File: src/rtl/pifo_calendar_ctrl_pkg.sv
// Shared definitions for the root PIFO calendar sequencing controller:
// element field layout, FSM encoding and the element pack helper.
package pifo_calendar_ctrl_pkg;

    localparam int ELEM_MAX_W     = 64;
    localparam int ELEM_IDX_W     = 6;
    localparam int ELEM_VALID_POS = 31;
    localparam int ELEM_OVF_POS   = 30;
    localparam int ELEM_RANK_POS  = 12;
    localparam int ELEM_RANK_W    = 18;

    localparam logic [0:0] ST_RUN   = 1'b0;
    localparam logic [0:0] ST_FLUSH = 1'b1;

    // Builds a calendar element in a 64-bit scratch word; caller truncates.
    function automatic logic [ELEM_MAX_W-1:0] pack_elem(
        input logic [ELEM_MAX_W-1:0] rank,
        input logic [ELEM_MAX_W-1:0] addr,
        input int                    rank_pos,
        input int                    rank_w,
        input int                    addr_w,
        input int                    valid_pos,
        input int                    ovf_pos
    );
        logic [ELEM_MAX_W-1:0] e;
        int j;
        int vp;
        int op;
        e  = '0;
        vp = valid_pos;
        op = ovf_pos;
        for (int i = 0; i < ELEM_MAX_W; i++) begin
            j = i - rank_pos;
            if (i < addr_w) begin
                e[i] = addr[i];
            end
            if (i >= rank_pos && i < rank_pos + rank_w) begin
                e[i] = rank[j[ELEM_IDX_W-1:0]];
            end
        end
        e[op[ELEM_IDX_W-1:0]] = 1'b0;
        e[vp[ELEM_IDX_W-1:0]] = 1'b1;
        return e;
    endfunction

endpackage

File: src/rtl/pifo_ctrl_enq_fifo.sv
// Small synchronous FIFO holding enqueue descriptors ahead of the calendar.
// Clear has priority over any write or read in the same cycle.
module pifo_ctrl_enq_fifo #(
    parameter int WIDTH = 30,
    parameter int DEPTH = 4
) (
    input  logic             clk,
    input  logic             rstn,
    input  logic             clr,
    input  logic             wr_en,
    input  logic [WIDTH-1:0] wr_data,
    input  logic             rd_en,
    output logic [WIDTH-1:0] rd_data,
    output logic             full,
    output logic             empty
);

    localparam int AW = $clog2(DEPTH);

    logic [WIDTH-1:0] mem_q [DEPTH];
    logic [AW:0]      wr_ptr_q;
    logic [AW:0]      wr_ptr_d;
    logic [AW:0]      rd_ptr_q;
    logic [AW:0]      rd_ptr_d;
    logic             do_wr;
    logic             do_rd;

    assign empty   = (wr_ptr_q == rd_ptr_q);
    assign full    = (wr_ptr_q[AW-1:0] == rd_ptr_q[AW-1:0]) &
                     (wr_ptr_q[AW] != rd_ptr_q[AW]);
    assign rd_data = mem_q[rd_ptr_q[AW-1:0]];
    assign do_wr   = wr_en & ~full & ~clr;
    assign do_rd   = rd_en & ~empty & ~clr;

    always_comb begin
        wr_ptr_d = wr_ptr_q;
        rd_ptr_d = rd_ptr_q;
        if (clr) begin
            wr_ptr_d = '0;
            rd_ptr_d = '0;
        end else begin
            if (do_wr) wr_ptr_d = wr_ptr_q + 1'b1;
            if (do_rd) rd_ptr_d = rd_ptr_q + 1'b1;
        end
    end

    always_ff @(posedge clk or negedge rstn) begin
        if (!rstn) begin
            wr_ptr_q <= '0;
            rd_ptr_q <= '0;
            for (int i = 0; i < DEPTH; i++) mem_q[i] <= '0;
        end else begin
            wr_ptr_q <= wr_ptr_d;
            rd_ptr_q <= rd_ptr_d;
            if (do_wr) mem_q[wr_ptr_q[AW-1:0]] <= wr_data;
        end
    end

endmodule

File: src/rtl/pifo_calendar_ctrl.sv
// Sequences enqueue inserts and dequeue pops onto the root PIFO calendar,
// one operation per cycle with round-robin arbitration, plus a drain flush.
module pifo_calendar_ctrl
    import pifo_calendar_ctrl_pkg::*;
#(
    parameter int BUFFER_ADDR_WIDTH         = 12,
    parameter int PIFO_RANK_WIDTH           = ELEM_RANK_W,
    parameter int PIFO_ROOT_WIDTH           = 32,
    parameter int ROOT_RANK_START_POS       = ELEM_RANK_POS,
    parameter int ROOT_PIFO_INFO_VALID_POS  = ELEM_VALID_POS,
    parameter int PIFO_CALENDAR_INDEX_WIDTH = 10,
    parameter int ENQ_FIFO_DEPTH            = 4,
    parameter int STALL_CNT_WIDTH           = 16
) (
    input  logic                                 clk,
    input  logic                                 rstn,
    input  logic                                 s_enq_valid,
    output logic                                 s_enq_ready,
    input  logic [PIFO_RANK_WIDTH-1:0]           s_enq_rank,
    input  logic [BUFFER_ADDR_WIDTH-1:0]         s_enq_addr,
    input  logic                                 s_deq_req,
    output logic                                 m_deq_valid,
    output logic [BUFFER_ADDR_WIDTH-1:0]         m_deq_addr,
    output logic [PIFO_RANK_WIDTH-1:0]           m_deq_rank,
    input  logic                                 flush_start,
    output logic                                 flush_busy,
    output logic [PIFO_ROOT_WIDTH-1:0]           m_cal_info,
    output logic                                 m_cal_insert_en,
    output logic                                 m_cal_pop_en,
    input  logic [PIFO_ROOT_WIDTH-1:0]           s_cal_top,
    input  logic                                 s_cal_full,
    input  logic [PIFO_CALENDAR_INDEX_WIDTH-1:0] s_cal_count,
    output logic [STALL_CNT_WIDTH-1:0]           stat_insert_stall_cnt
);

    localparam int FW = PIFO_RANK_WIDTH + BUFFER_ADDR_WIDTH;

    logic                         fifo_full;
    logic                         fifo_empty;
    logic [FW-1:0]                fifo_head;
    logic [ELEM_MAX_W-1:0]        elem;
    logic                         unused_bits;

    logic [0:0]                   state_q;
    logic [0:0]                   state_d;
    logic                         deq_pending_q;
    logic                         deq_pending_d;
    logic                         last_ins_q;
    logic                         last_ins_d;
    logic                         m_deq_valid_q;
    logic                         m_deq_valid_d;
    logic [BUFFER_ADDR_WIDTH-1:0] m_deq_addr_q;
    logic [BUFFER_ADDR_WIDTH-1:0] m_deq_addr_d;
    logic [PIFO_RANK_WIDTH-1:0]   m_deq_rank_q;
    logic [PIFO_RANK_WIDTH-1:0]   m_deq_rank_d;
    logic [STALL_CNT_WIDTH-1:0]   stall_cnt_q;
    logic [STALL_CNT_WIDTH-1:0]   stall_cnt_d;

    logic run;
    logic cal_nonempty;
    logic ins_elig;
    logic pop_elig;
    logic ins_gnt;
    logic pop_gnt;
    logic flush_go;

    pifo_ctrl_enq_fifo #(
        .WIDTH (FW),
        .DEPTH (ENQ_FIFO_DEPTH)
    ) u_enq_fifo (
        .clk     (clk),
        .rstn    (rstn),
        .clr     (flush_go),
        .wr_en   (s_enq_valid),
        .wr_data ({s_enq_rank, s_enq_addr}),
        .rd_en   (ins_gnt),
        .rd_data (fifo_head),
        .full    (fifo_full),
        .empty   (fifo_empty)
    );

    assign elem = pack_elem(
        {{(ELEM_MAX_W-PIFO_RANK_WIDTH){1'b0}}, fifo_head[FW-1 -: PIFO_RANK_WIDTH]},
        {{(ELEM_MAX_W-BUFFER_ADDR_WIDTH){1'b0}}, fifo_head[BUFFER_ADDR_WIDTH-1:0]},
        ROOT_RANK_START_POS, PIFO_RANK_WIDTH, BUFFER_ADDR_WIDTH,
        ROOT_PIFO_INFO_VALID_POS, ELEM_OVF_POS);

    assign unused_bits = ^{elem[ELEM_MAX_W-1:PIFO_ROOT_WIDTH], s_cal_top};

    assign m_cal_info            = elem[PIFO_ROOT_WIDTH-1:0];
    assign m_cal_insert_en       = ins_gnt;
    assign m_cal_pop_en          = pop_gnt;
    assign s_enq_ready           = ~fifo_full;
    assign flush_busy            = (state_q == ST_FLUSH);
    assign m_deq_valid           = m_deq_valid_q;
    assign m_deq_addr            = m_deq_addr_q;
    assign m_deq_rank            = m_deq_rank_q;
    assign stat_insert_stall_cnt = stall_cnt_q;

    // Flush drains whatever the calendar holds, ignoring egress requests.
    always_comb begin
        run          = (state_q == ST_RUN);
        cal_nonempty = (s_cal_count != '0);
        flush_go     = run & flush_start;
        ins_elig     = ~fifo_empty & ~s_cal_full & run;
        pop_elig     = cal_nonempty & (~run | s_deq_req | deq_pending_q);
        if (ins_elig & pop_elig) begin
            ins_gnt = ~last_ins_q;
            pop_gnt = last_ins_q;
        end else begin
            ins_gnt = ins_elig;
            pop_gnt = pop_elig;
        end
    end

    always_comb begin
        state_d       = state_q;
        deq_pending_d = deq_pending_q;
        last_ins_d    = last_ins_q;
        m_deq_valid_d = pop_gnt & run;
        m_deq_addr_d  = m_deq_addr_q;
        m_deq_rank_d  = m_deq_rank_q;
        stall_cnt_d   = stall_cnt_q;

        case (state_q)
            ST_RUN: begin
                if (flush_start) state_d = ST_FLUSH;
            end
            default: begin
                if (!pop_gnt && !cal_nonempty) state_d = ST_RUN;
            end
        endcase

        if (flush_go || pop_gnt) begin
            deq_pending_d = 1'b0;
        end else if (run && s_deq_req) begin
            deq_pending_d = 1'b1;
        end

        if (ins_gnt) begin
            last_ins_d = 1'b1;
        end else if (pop_gnt) begin
            last_ins_d = 1'b0;
        end

        if (pop_gnt && run) begin
            m_deq_addr_d = s_cal_top[BUFFER_ADDR_WIDTH-1:0];
            m_deq_rank_d = s_cal_top[ROOT_RANK_START_POS +: PIFO_RANK_WIDTH];
        end

        if (~fifo_empty && s_cal_full && run && ~&stall_cnt_q) begin
            stall_cnt_d = stall_cnt_q + 1'b1;
        end
    end

    // last_ins resets high so the first contended cycle goes to pop.
    always_ff @(posedge clk or negedge rstn) begin
        if (!rstn) begin
            state_q       <= ST_RUN;
            deq_pending_q <= 1'b0;
            last_ins_q    <= 1'b1;
            m_deq_valid_q <= 1'b0;
            m_deq_addr_q  <= '0;
            m_deq_rank_q  <= '0;
            stall_cnt_q   <= '0;
        end else begin
            state_q       <= state_d;
            deq_pending_q <= deq_pending_d;
            last_ins_q    <= last_ins_d;
            m_deq_valid_q <= m_deq_valid_d;
            m_deq_addr_q  <= m_deq_addr_d;
            m_deq_rank_q  <= m_deq_rank_d;
            stall_cnt_q   <= stall_cnt_d;
        end
    end

endmodule

File: config.mk
export PLATFORM = asap7
export DESIGN_NAME = pifo_calendar_ctrl
export DESIGN_NICKNAME = d
export VERILOG_FILES = /design/src/rtl/pifo_calendar_ctrl_pkg.sv /design/src/rtl/pifo_ctrl_enq_fifo.sv /design/src/rtl/pifo_calendar_ctrl.sv
export SDC_FILE = /design/constraint.sdc
export NUM_CORES = 1
export LEC_CHECK = 0
export ABC_AREA = 1
export BUFFER_PORTS_ARGS = -buffer_cell BUFx2_ASAP7_75t_R
export CORE_MARGIN = 1.2
export CORE_UTILIZATION = 60
export CORNER = BC
export CTS_BUF_LIST = BUFx8_ASAP7_75t_R
export DETAILED_ROUTE_END_ITERATION = 6
export GPL_TIMING_DRIVEN = 0
export PLACE_DENSITY = 0.84
export RECOVER_POWER = 50
export SYNTH_ARGS = -nofsm -noshare
export SYNTH_HDL_FRONTEND = slang
export SYNTH_SLANG_ARGS = --single-unit
File: constraint.sdc
# times in ps, capacitances in fF
create_clock -name clk -period 317 [get_ports clk]
set_clock_uncertainty 20 [all_clocks]
set_input_delay 63.4 -clock clk [delete_from_list [all_inputs] [get_ports clk]]
set_output_delay 63.4 -clock clk [all_outputs]
set_load 0.5 [all_outputs]
# After elaboration in Yosys (flattened, before gate mapping)
# Index checks and enable logic that the tools add are counted.
[op_classes] add_sub_neg=3 magnitude_cmp=3 eq_ne=3 n_mux=19 n_bitwise=21 reduce_logical=17
[ops] op="120-bit bitwise mux" count=1
[ops] op="30-bit 2-to-1 mux" count=3
[ops] op="30-bit binary-select mux with 2-bit select" count=1
[ops] op="30-bit demux with 2-bit select" count=1
[ops] op="16-bit by 1-bit adder with 16-bit output (second input constant)" count=1
[ops] op="16-bit AND reduction" count=1
[ops] op="3-bit 2-to-1 mux" count=4
[ops] op="1-bit bitwise AND" count=11
[ops] op="10-bit nonzero test" count=1
[ops] op="1-bit 2-to-1 mux" count=9
[ops] op="2-bit nonzero test" count=4
[ops] op="1-bit logical AND" count=7
[ops] op="3-bit by 1-bit adder with 3-bit output (second input constant)" count=2
[ops] op="3-bit greater-or-equal comparator (second input constant)" count=2
[ops] op="1-bit inverter" count=6
[ops] op="2-bit inverter with 3-bit output" count=2
[ops] op="3-bit == test" count=1
[ops] op="1-bit logical NOT" count=3
[ops] op="3-bit by 1-bit < comparator with 1-bit output (second input constant)" count=1
[ops] op="2-bit == test" count=1
[ops] op="1-bit OR" count=2
[ops] op="1-bit logical OR" count=1
[ops] op="1-bit != test" count=1
[word_totals] register_bits=176 elab_cells=79

# Logic depth before layout (Yosys ltp)
# Gate-level depths: netlist of the first run.
[logic_depth] word_depth=10 depth_mapped=9

# Hierarchy
# From an unflattened synthesis of the first run, not the netlist that was laid out.
[hier_totals] cells_unflattened=1183 hier_area_um2=167.276
[modules_own_cells] mod="pifo_ctrl_enq_fifo" instances=1 cells_per_inst=886 area_per_inst_um2=124.572 seq_area_each_um2=47.764
[modules_own_cells] mod="pifo_calendar_ctrl" instances=1 cells_per_inst=297 area_per_inst_um2=42.705 seq_area_each_um2=18.954

# Worst setup path before layout of the first run
# No wires, ideal clock.
[synth_path] kind="register to output" startpoint="register u_enq_fifo.rd_ptr_q[1]" endpoint="output m_cal_pop_en" arrival_time_ps=154.2 required_ps=233.6 path_slack_ps=79.4 path_stages_with_launch=7 n_path_buf=2 cell_sequence="DFFASRHQNx1 BUFx4f XOR2x2 NOR2x1 AOI21x1 AOI21x1 BUFx3"
[synth_between] elab_chain_len=6
[synth_rtl] item="start: declaration" line="pifo_ctrl_enq_fifo.sv:23" source="logic [AW:0] rd_ptr_q;"
[synth_rtl] item="start signal: assignment" line="pifo_ctrl_enq_fifo.sv:54" source="rd_ptr_q <= rd_ptr_d;"
[synth_rtl] item="3-bit == test" line="pifo_ctrl_enq_fifo.sv:28" source="assign empty = (wr_ptr_q == rd_ptr_q);"
[synth_rtl] item="1-bit inverter" line="pifo_calendar_ctrl.sv:105" source="ins_elig = ~fifo_empty & ~s_cal_full & run;"
[synth_rtl] item="1-bit bitwise AND (2 in a row)" line="pifo_calendar_ctrl.sv:105"
[synth_rtl] item="1-bit bitwise AND" line="pifo_calendar_ctrl.sv:107" source="if (ins_elig & pop_elig) begin"
[synth_rtl] item="1-bit 2-to-1 mux" line="pifo_calendar_ctrl.sv:107"
[synth_rtl] item="end: declaration" line="pifo_calendar_ctrl.sv:29" source="output logic m_cal_pop_en,"
# Every way passes these cells.

# Worst setup path in the final report of the first run
[layout_path] startpoint="register u_enq_fifo.rd_ptr_q[0]" endpoint="output m_cal_info[1]"
[layout_between] elab_chain_len=4
[layout_rtl] item="2-bit inverter with 3-bit output (implied by the code)" line="pifo_ctrl_enq_fifo.sv:31" source="assign rd_data = mem_q[rd_ptr_q[AW-1:0]];"
[layout_rtl] item="30-bit binary-select mux with 2-bit select" line="pifo_ctrl_enq_fifo.sv:31"
[layout_rtl] item="30-bit 2-to-1 mux (implied by the code) (2 in a row)" line="pifo_ctrl_enq_fifo.sv:31"
[layout_rtl] item="end: declaration" line="pifo_calendar_ctrl.sv:27" source="output logic [PIFO_ROOT_WIDTH-1:0] m_cal_info,"
# Every way passes these cells. The select of a mux whose other input is x is not followed.

==> flow_metrics.tcl, run 1 <==
set metrics [dict create \
    crit_path_start_kind "flop" \
    portBuffers 126 \
    worstSetupPathType "reg2out" \
    fin_tns_setup_ps 0 \
    slew_viol_final 0 \
    nets 1553 \
    die_h_um 19 \
    synth_cells 1142 \
    leakagePower_nw 102 \
    period_share_pct 96.0 \
    worstPathRequired_ps 234 \
    hpwl_um 2250 \
    synth-main-ff-cell "DFFASRHQNx1" \
    routed_wl_um 3170 \
    cts_tree "built" \
    syn_to_final_growth_pct 15.9 \
    ios 161 \
    multi_input_area_um2 80.1 \
    final.fill_count 1327 \
    drv_cap 0 \
    p_sw_share_pct 41.5 \
    clockPowerShare_pct 13.2 \
    end_kind "output port" \
    clk_pin_slew_ps 17 \
    layout_min_cycle_time_ps 304 \
    grt_max_degree 70 \
    clock_latency_ps 50 \
    switchingPower_mw 1.89 \
    powerDensity_nw_per_um2 23800 \
    hold_viol 0 \
    drc 0 \
    drt_iter0_markers 275 \
    grt_pass1_vias 9858 \
    start_util_pct 61.8 \
    ys_seq_area_share_pct 40.3 \
    seqCellArea_um2 66.7 \
    path_buf_inv 4 \
    cp.arrival_ps 221 \
    crit_top_cell "BUFx2" \
    gp_congestion 0.549 \
    htreeDepth 4 \
    power.internal_mw 2.67 \
    cpLargestDelayFamily "buffers and inverters" \
    layout-drive-gt1-share_pct 28.7 \
    fp.dieArea_um2 361 \
    die_x_um 19 \
    drtAntennaViolNets 0 \
    vias 10700 \
    synth_area_leaders "DFFASRHQNx1 (40%), NAND3x1 (15%), NAND2x1 (12%)" \
    synth.avg_cell_area_um2 0.145 \
    synth_warnings 1 \
    synth_common_cells "NAND2x1 (234), INVx1 (182), DFFASRHQNx1 (176), NAND3x1 (154), BUFx2 (71)" \
    rsz0062_at_grt "no" \
    seqPwrFrac_pct 30.9 \
    fmax_mhz 3290 \
    cts_buffers 17 \
    setup-violations-final 0 \
    synth_top_area_cell "DFFASRHQNx1" \
    synthArstFlopShare_pct 100 \
    ys_seq_elements 176 \
    cts_hold_buffers 0 \
    yosys.area.top_type_share_pct 40.3 \
    post_drt_wl_per_cell_um 1.97 \
    clkSinkCount 176 \
    drt_first_pass_iters 6 \
    netlist_area_um2 165 \
    antenna_cells 0 \
    ir_worst_vdd_uv 8340 \
    root_buffer "BUFx8" \
    finalCoreUtilization_pct 71.6 \
    status "finished clean" \
    core-area_um2 268 \
    track_usage_pct 10.7 \
    synth_most_common_cell "NAND2x1" \
    p_comb_share_pct 55.9 \
    crit_slowest_cell "DFFASRHQNx1" \
    crit_chain "BUFx4f -> INVx1 -> BUFx2 -> OA21x2 -> AO221x1 -> BUFx2" \
    grt_overflow_total 0 \
    slew-limit-headroom_pct 13.8 \
    grt_pass1_wl_um 5030 \
    worstMarginPinSlew_ps 276 \
    vias_per_cell 6.66 \
    cpPeakStageDelay_ps 42 \
    holdCritPathClass "in2reg" \
    ys_types 29 \
    cp_max_fo 10 \
    rows 60 \
    clockBufferDepth 2 \
]
path summary, 6_finish.rpt:
path                                                 startpoint  cells past startpoint  slack [ps]                                    to
setup / recovery             u_enq_fifo.rd_ptr_q[0]$_DFFE_PN0P_                      6          13                         m_cal_info[1]
hold / removal                                    s_cal_top[25]                      3           8            m_deq_rank[13]$_DFFE_PN0P_
setup reg to reg             u_enq_fifo.wr_ptr_q[2]$_DFFE_PN0P_                      8          56       u_enq_fifo.mem_q[2]$_DFFE_PN0P_
hold reg to reg            stat_insert_stall_cnt[3]$_DFFE_PN0P_                      1          22  stat_insert_stall_cnt[3]$_DFFE_PN0P_
max in group asynchronous                                  rstn                      2          47                last_ins_q$_DFFE_PN1P_
min in group asynchronous                                  rstn                      1          17      u_enq_fifo.mem_q[44]$_DFFE_PN0P_
flip-flops by register name, summed over array words and instances, names as in the netlist:
name,count
u_enq_fifo.mem_q,120
m_deq_rank,18
stat_insert_stall_cnt,16
m_deq_addr,12
u_enq_fifo.rd_ptr_q,3
u_enq_fifo.wr_ptr_q,3
deq_pending_q,1
flush_busy,1
last_ins_q,1
m_deq_valid,1
final cells by class:
class                      count  area share [%]
buffer                       102            5.39
inverter                     185            4.25
timing repair buffer         138            5.32
tap                          120            1.83
multi-input combinational    677            41.8
clock buffer                  18            1.64
sequential                   176            34.8
tie                          178            4.06
clock inverter                13           0.890
power groups by stage:
stage	registers [mW]	clock network, mW	logic (mW)
floorplan	1.42	0	2.08
global route	1.43	0.631	2.67
global placement	1.43	0	2.52
CTS	1.41	0.609	2.56
detailed placement	1.43	0	2.55
finish	1.41	0.604	2.55
cell usage in the layout (no fill, tap or decap), types with 2 or more instances in the layout:
cell type and n:
XOR2x2 15, INVx2 4, AOI22x1 3, BUFx8 18, XNOR2x1 2, BUFx3 23
BUFx12f 13, BUFx2 200, OAI21x1 46, CKINVDCx5p33 2, INVx1 184, NOR2x2 4
NOR2x1 34, BUFx4f 2, INVx4 3, NAND3x1 154, INVx3 3, BUFx6f 2
DFFASRHQNx1 176, AOI21x1 6, AO221x1 30, OA21x2 62, AND3x1 4, NAND2x2 65
TIEHIx1 177, NAND2x1 234, AO21x1 6, AND2x2 9
worst reg2reg max path: stages, from the launching register on:
cell and delay [ps]:
DFFASRHQNx1 52, XOR2x2 37, INVx2 9, OAI21x1 19
NOR2x2 30, NAND2x2 31, BUFx12f 22, NAND2x2 16
NAND2x2 8
stage by stage:
step | instances | setup WS, ps | hold slack, ps | power, mW | cell area, um2
2_1_floorplan | 1318 | 79.4 | 17.6 | 3.50 | 173
3_3_place_gp | 1564 | -85.4 | 22.0 | 3.95 | 186
3_5_place_dp | 1566 | 40.9 | 21.7 | 3.98 | 186
4_1_cts | 1597 | 2.81 | 6.17 | 4.58 | 191
5_1_grt | 1607 | 2.65 | 5.60 | 4.73 | 192
6_report | 1607 | 12.6 | 7.57 | 4.56 | 192
layer usage:
metal / routed length [um] / up-vias / track usage [%]
M2: 1120 / 5871 / 24.9
M7: 0 / - / 0
M5: 141 / 4 / 3.46
M6: 0 / 0 / 0
M4: 320 / 133 / 2.33
M3: 1580 / 681 / 21.8
M1: - / 4011 / -
what timing repair did:
item                                    4_1_cts  5_1_grt
gates resized for setup                       2        1
pin swaps                                     0        1
setup buffers                                 0       10
cloned                                        0        0
endpoints found under the setup margin        1        1
cell families after synthesis:
logic type	count (synthesis)	share of synthesized area [%]
and+or+nand+nor	507	36.1
buffers and inverters	287	11.1
DFF	176	40.3
AOI/OAI and AO/OA	153	10.7
xor gates and xnor gates	17	1.67
other	2	0.0529
(Power assumes the default switching activity.)
==> inputs of run 2 (changes only) <==
- PLACE_DENSITY: 0.84 -> 0.83
- SYNTH_HIERARCHICAL: not set -> 1
- SYNTH_MINIMUM_KEEP_SIZE: not set -> 0
==> run 2 against run 1 <==
  * The run now ends with negative setup slack unresolved
  * Sequential share of layout area is 1.2 points lower
  * Critical endpoint is now m_cal_insert_en
  * Utilization is 0.84 points higher
  * Critical path depth is 5 higher
  * Area after synthesis is 1.2% higher
  * First-iteration DRC count is 33% lower
  * Sequential cell count stayed put
  * Wire length is 8.1% higher
  * Setup slack worse by 19 ps
  * Combinational power is 13% lower
  * Clock-buffer cell count is 1 lower
  * Critical path type unchanged
  * Global-route usage is 0.68 points higher
  * Clock power is 8.6% higher
==> flow_metrics.tcl, run 2 <==
set metrics [dict create \
    powerDensity_nw_per_um2 21600 \
    use_m2_pct 25.4 \
    leakagePower_nw 102 \
    ir_worst_vdd_uv 8370 \
    drt_first_pass_iters 6 \
    netlist_area_um2 167 \
    regMostFlops "u_enq_fifo/mem_q" \
    slew_viol_final 0 \
    layout-drive-gt1-share_pct 26.8 \
    hold_viol 0 \
    die_h_um 19.1 \
    ys_seq_area_share_pct 39.9 \
    setup-violations-final 17 \
    cts_tree "built" \
    track_usage_pct 11.4 \
    grt_pass1_wl_um 5350 \
    hp-start "s_cal_top[4]" \
    period_share_pct 102 \
    synth_warnings 33 \
    crit_chain "XOR2x1 -> NOR2x2 -> NAND2x1 -> INVx1 -> INVx1 -> AND3x1 -> AO21x2 -> NOR2x2 -> INVx2 -> AND2x4 -> BUFx3" \
    setup_ws_ps -6.67 \
    status "finished with violations" \
    fin_tns_setup_ps -38.8 \
    cp_max_fo 2 \
    layout.cells.most_common "INVx1" \
    violations "negative setup slack" \
    clock_latency_ps 50 \
    vias_per_cell 6.73 \
    synth_common_cells "INVx1 (216), DFFASRHQNx1 (176), OAI21x1 (167), NAND2x1 (138), NAND3x1 (127)" \
    antenna_cells 0 \
    syn_to_final_growth_pct 18.6 \
    fmax_mhz 3090 \
    synth.avg_cell_area_um2 0.141 \
    slew-limit-headroom_pct 13.3 \
    crit_slowest_cell "DFFASRHQNx1" \
    grt_overflow_total 0 \
    holdCritPathClass "in2reg" \
    root_buffer "BUFx8" \
    ios 161 \
    use_m4_pct 2.91 \
    largest_register_ff_count 120 \
    core-area_um2 274 \
    portBuffers 126 \
    hpwl_um 2470 \
    final-instance-count-excl-fill 1676 \
    mostFrequentLayoutCells "INVx1 (214), BUFx2 (190), TIEHIx1 (177)" \
    synth_area_leaders "DFFASRHQNx1 (40%), NAND3x1 (12%), OAI21x1 (12%)" \
    place_inst 1608 \
    worstSetupPathType "reg2out" \
    routed_wl_um 3430 \
    post_drt_wl_per_cell_um 2.04 \
    ys_seq_elements 176 \
    start_util_pct 61.1 \
    worstMarginPinSlew_ps 278 \
    synth_compound_area_share_pct 17.7 \
    nets 1619 \
    timing.hold.ws_ps 1.93 \
    grt-busiest-layer "M2" \
    grt_pass1_vias 10800 \
    synthArstFlopShare_pct 100 \
    synth_cells 1183 \
    synth_comb_area_leader "simple AND/OR/NAND/NOR gates" \
    cts_buffers 17 \
    worstPathRequired_ps 234 \
    htreeDepth 4 \
    drt_iter0_markers 183 \
    reg2reg_from "u_enq_fifo/wr_ptr_q[1]$_DFFE_PN0P_" \
    synth-main-ff-cell "DFFASRHQNx1" \
    fp.dieArea_um2 365 \
    cpPeakStageDelay_ps 49 \
    crit_path_start_kind "flop" \
    synth_top_area_cell "DFFASRHQNx1" \
    synth_fa_ha_area_share_pct 0 \
    fin_area_um2 198 \
    die_x_um 19.1 \
    clockBufferDepth 2 \
    drv_cap 0 \
    synth_most_common_cell "INVx1" \
    vias 11300 \
    ys_types 31 \
    yosys.area.top_type_share_pct 39.9 \
    grt_max_degree 71 \
    gp_congestion 0.558 \
    drc 0 \
    path_buf_inv 4 \
    crit_path_start "u_enq_fifo/wr_ptr_q[1]$_DFFE_PN0P_" \
    rsz0062_at_grt "yes" \
    p_total_mw 4.28 \
    drtAntennaViolNets 0 \
    yosys.area_share.simple_pct 27.2 \
    gr-usage-m3_pct 24.0 \
    layout_min_cycle_time_ps 324 \
    clkSinkCount 176 \
    dpl_cell_area_um2 188 \
    end_kind "output port" \
    cpLargestDelayFamily "simple AND/OR/NAND/NOR gates" \
    synth_xor_area_share_pct 1.84 \
    rows 61 \
    clk_pin_slew_ps 17 \
    cp.arrival_ps 240 \
]
[run 2: cell types whose count changed after synthesis, moves of 24 or more]
| cell | before | now |
|---|---|---|
| OAI21x1 | 46 | 167 |
| NAND2x1 | 234 | 138 |
| OA21x2 | 62 | 2 |
| AO21x1 | 6 | 61 |
| INVx1 | 182 | 216 |
| AO221x1 | 30 | 0 |
| AO22x1 | 0 | 30 |
| NAND2x2 | 65 | 37 |
| NAND3x1 | 154 | 127 |
| NOR2x1 | 34 | 58 |
[run 2: path summary, 6_finish.rpt]
check                                                        end  slack (ps)  cells after the start
setup reg to reg                      m_deq_rank[10]$_DFFE_PN0P_          41                     13
hold / removal                         m_deq_addr[4]$_DFFE_PN0P_           2                      3
min in group asynchronous  stat_insert_stall_cnt[12]$_DFFE_PN0P_          23                      2
setup / recovery                                 m_cal_insert_en          -7                     11
hold reg to reg                 u_enq_fifo/mem_q[41]$_DFFE_PN0P_          25                      3
max in group asynchronous       u_enq_fifo/mem_q[40]$_DFFE_PN0P_          92                      3
[run 2: per-layer routing]
metal  routed length, um  vias up
M7                     0        -
M6                     0        0
M5                   158        0
M4                   369      129
M3                  1770      755
M2                  1130     6195
M1                     -     4196
[run 2: worst register-to-register path: cells and delay by family, from the launching register on]
family          cells  stage delay (ps)
compound gates      2               25
xor+xnor            1               22
buf+inv             4               61
flops               1               49
simple gates        6               85
[run 2: cell families after synthesis]
logic type	count (synthesis)
and+or+nand+nor	384
buffers and inverters	335
AOI/OAI and AO/OA	266
DFF	176
xor gates and xnor gates	19
other	3
[run 2: area by class of cell]
class                      instances  area [um2]
multi-input combinational        669        78.8
fill                            1402        75.5
sequential                       176        66.7
timing repair buffer             167        13.0
buffer                           109        12.5
inverter                         223        9.99
tie                              178        7.79
tap                              122        3.56
clock inverter                    15        3.12
clock buffer                      17        2.97
[run 2: per-stage QoR]
| stage | utilization (%) | setup slack, ps |
|---|---|---|
| finish | 72.4 | -6.67 |
| global route | 72.4 | -18.6 |
| CTS | 71.8 | -13.7 |
| detailed placement | 68.8 | 1.31 |
| global placement | 68.5 | -68.6 |
| floorplan | - | 28.1 |
[run 2: what timing repair did]
action	4_1_cts	5_1_grt
gates resized for setup	12	77
pin swaps	5	29
setup endpoints to repair	32	32
hold buffers	13	4
hold endpoints to repair	13	4
cloned	0	4
setup buffers	12	6
[run 2: power by group]
group / switching (mW) / internal (mW) / total, mW
clock network: 0.371 / 0.285 / 0.656
logic: 1.36 / 0.868 / 2.22
registers: 0.141 / 1.26 / 1.40
total: 1.87 / 2.41 / 4.28
==> inputs of run 3 (changes only) <==
- clock period: 317 -> 410 ps (I/O delays scaled with it)
==> run 3 against run 2 <==
  * Critical path depth did not move
  * Die area is the same
  * Hold slack gained 16 ps
  * Global-route usage down 0.18 points
  * Combinational power decreased by 25%
  * Setup slack gained 27 ps
  * The run now ends clean
  * Sequential power fell by 23%
  * Clock-buffer cell count unchanged
==> flow_metrics.tcl, run 3 (synthesis results as in run 2) <==
set metrics [dict create \
    grt_pass1_wl_um 5260 \
    setup-violations-final 0 \
    fin_area_um2 194 \
    ir_worst_vdd_uv 6340 \
    fmax_mhz 2570 \
    finalCoreUtilization_pct 70.8 \
    layout.cells.most_common "INVx1" \
    status "finished clean" \
    layout-drive-gt1-share_pct 22.9 \
    track_usage_pct 11.2 \
    slew_viol_final 0 \
    cts_hold_buffers 0 \
    portBuffers 126 \
    preCtsSetupSlack_ps 75.7 \
    grt_pass1_vias 10600 \
    fin_tns_setup_ps 0 \
    end_kind "output port" \
    vias_per_cell 6.74 \
    clkSinkCount 176 \
    m2Wirelength_um 1130 \
    p_total_mw 3.26 \
    gp_congestion 0.558 \
    period_share_pct 94.9 \
    drt_first_pass_iters 4 \
    clockBufferDepth 2 \
    cpPeakStageDelay_ps 54 \
    root_buffer "BUFx8" \
    routed_wl_um 3320 \
    m4_length_um 348 \
    cp.arrival_ps 287 \
    clk_pin_slew_ps 20 \
    core-area_um2 274 \
    rrSetupSlack_ps 108 \
    m3RoutedLength_um 1700 \
    rsz0062_at_grt "no" \
    antenna_cells 0 \
    worstMarginPinSlew_ps 276 \
    highest_layer "M5" \
    mostFrequentLayoutCells "INVx1 (218), BUFx2 (206), TIEHIx1 (177)" \
    cpLargestDelayFamily "simple AND/OR/NAND/NOR gates" \
    fp.dieArea_um2 365 \
    rows 61 \
    post_drt_wl_per_cell_um 2.03 \
    dpl_cell_area_um2 188 \
    ios 161 \
    crit_chain "XOR2x2 -> INVx2 -> NAND2x1 -> INVx1 -> INVx1 -> AND3x1 -> AO21x2 -> NOR2x2 -> INVx1 -> AND2x2 -> BUFx2" \
    vias 11100 \
    grt_max_degree 71 \
    die_x_um 19.1 \
    timing.hold.ws_ps 17.8 \
    cts_tree "built" \
    path_buf_inv 5 \
    grt_overflow_total 0 \
    setup_ws_ps 20.7 \
    worstSetupPathType "reg2out" \
    drc 0 \
    drv_cap 0 \
    place_inst 1608 \
    layout_min_cycle_time_ps 389 \
    leakagePower_nw 96.1 \
    hold_viol 0 \
    drtAntennaViolNets 0 \
    final-instance-count-excl-fill 1640 \
    cp_max_fo 5 \
    crit_path_start_kind "flop" \
    die_h_um 19.1 \
    crit_top_cell "INVx1" \
    slew-limit-headroom_pct 13.6 \
    clock_latency_ps 51 \
    crit_slowest_cell "DFFASRHQNx1" \
    largest_register_ff_count 120 \
    cts_buffers 17 \
    nets 1583 \
    powerDensity_nw_per_um2 16800 \
    holdCritPathClass "in2reg" \
    syn_to_final_growth_pct 15.9 \
    cts_resized 0 \
    worstPathRequired_ps 308 \
    regMostFlops "u_enq_fifo/mem_q" \
    drt_iter0_markers 163 \
    hpwl_um 2470 \
    start_util_pct 61.1 \
    cts_setup_buffers 0 \
    htreeDepth 4 \
]
[run 3: where the power goes]
group	total (mW)	leakage (nW)	switching (mW)	internal, mW
Combinational	1.67	72.4	1.03	0.640
Clock	0.507	3.96	0.287	0.220
Sequential	1.08	19.7	0.107	0.972
Total	3.26	96.1	1.43	1.83
[run 3: layer usage]
metal,global-route usage (%),vias up
M1,-,4123
M2,25.1,6112
M3,23.6,695
M4,2.91,129
M5,3.16,0
M6,0,0
M7,0,-
[run 3: final timing paths]
check                                              startpoint                               endpoint  cells after the start
min reg2reg                  u_enq_fifo/mem_q[41]$_DFFE_PN0P_       u_enq_fifo/mem_q[41]$_DFFE_PN0P_                      3
max reg2reg                u_enq_fifo/wr_ptr_q[2]$_DFFE_PN0P_     u_enq_fifo/rd_ptr_q[0]$_DFFE_PN0P_                     14
max                        u_enq_fifo/wr_ptr_q[2]$_DFFE_PN0P_                        m_cal_insert_en                     11
max in group asynchronous                                rstn       u_enq_fifo/mem_q[40]$_DFFE_PN0P_                      2
min                                             s_cal_top[24]             m_deq_rank[12]$_DFFE_PN0P_                      3
min in group asynchronous                                rstn  stat_insert_stall_cnt[12]$_DFFE_PN0P_                      1
[run 3: worst register-to-register path: stages (launching register included)]
cell and delay (ps):
DFFASRHQNx1 54, XOR2x2 36, INVx2 14, NAND2x1 13, INVx1 9, INVx1 9, AND3x1 23, AO21x2 19
NOR2x2 11, INVx1 13, AND2x2 21, INVx1 10, AOI21x1 14, NOR2x1 12, NOR2x1 9
[run 3: layout make-up]
cell class	instances	area, um2
Multi-Input combinational cell	669	78.2
Clock buffer	17	2.97
Timing Repair Buffer	128	9.33
Inverter	223	9.84
Clock inverter	15	3.12
Tie cell	178	7.79
Fill cell	1462	80.1
Sequential cell	176	66.7
Buffer	112	12.3
Tap cell	122	3.56
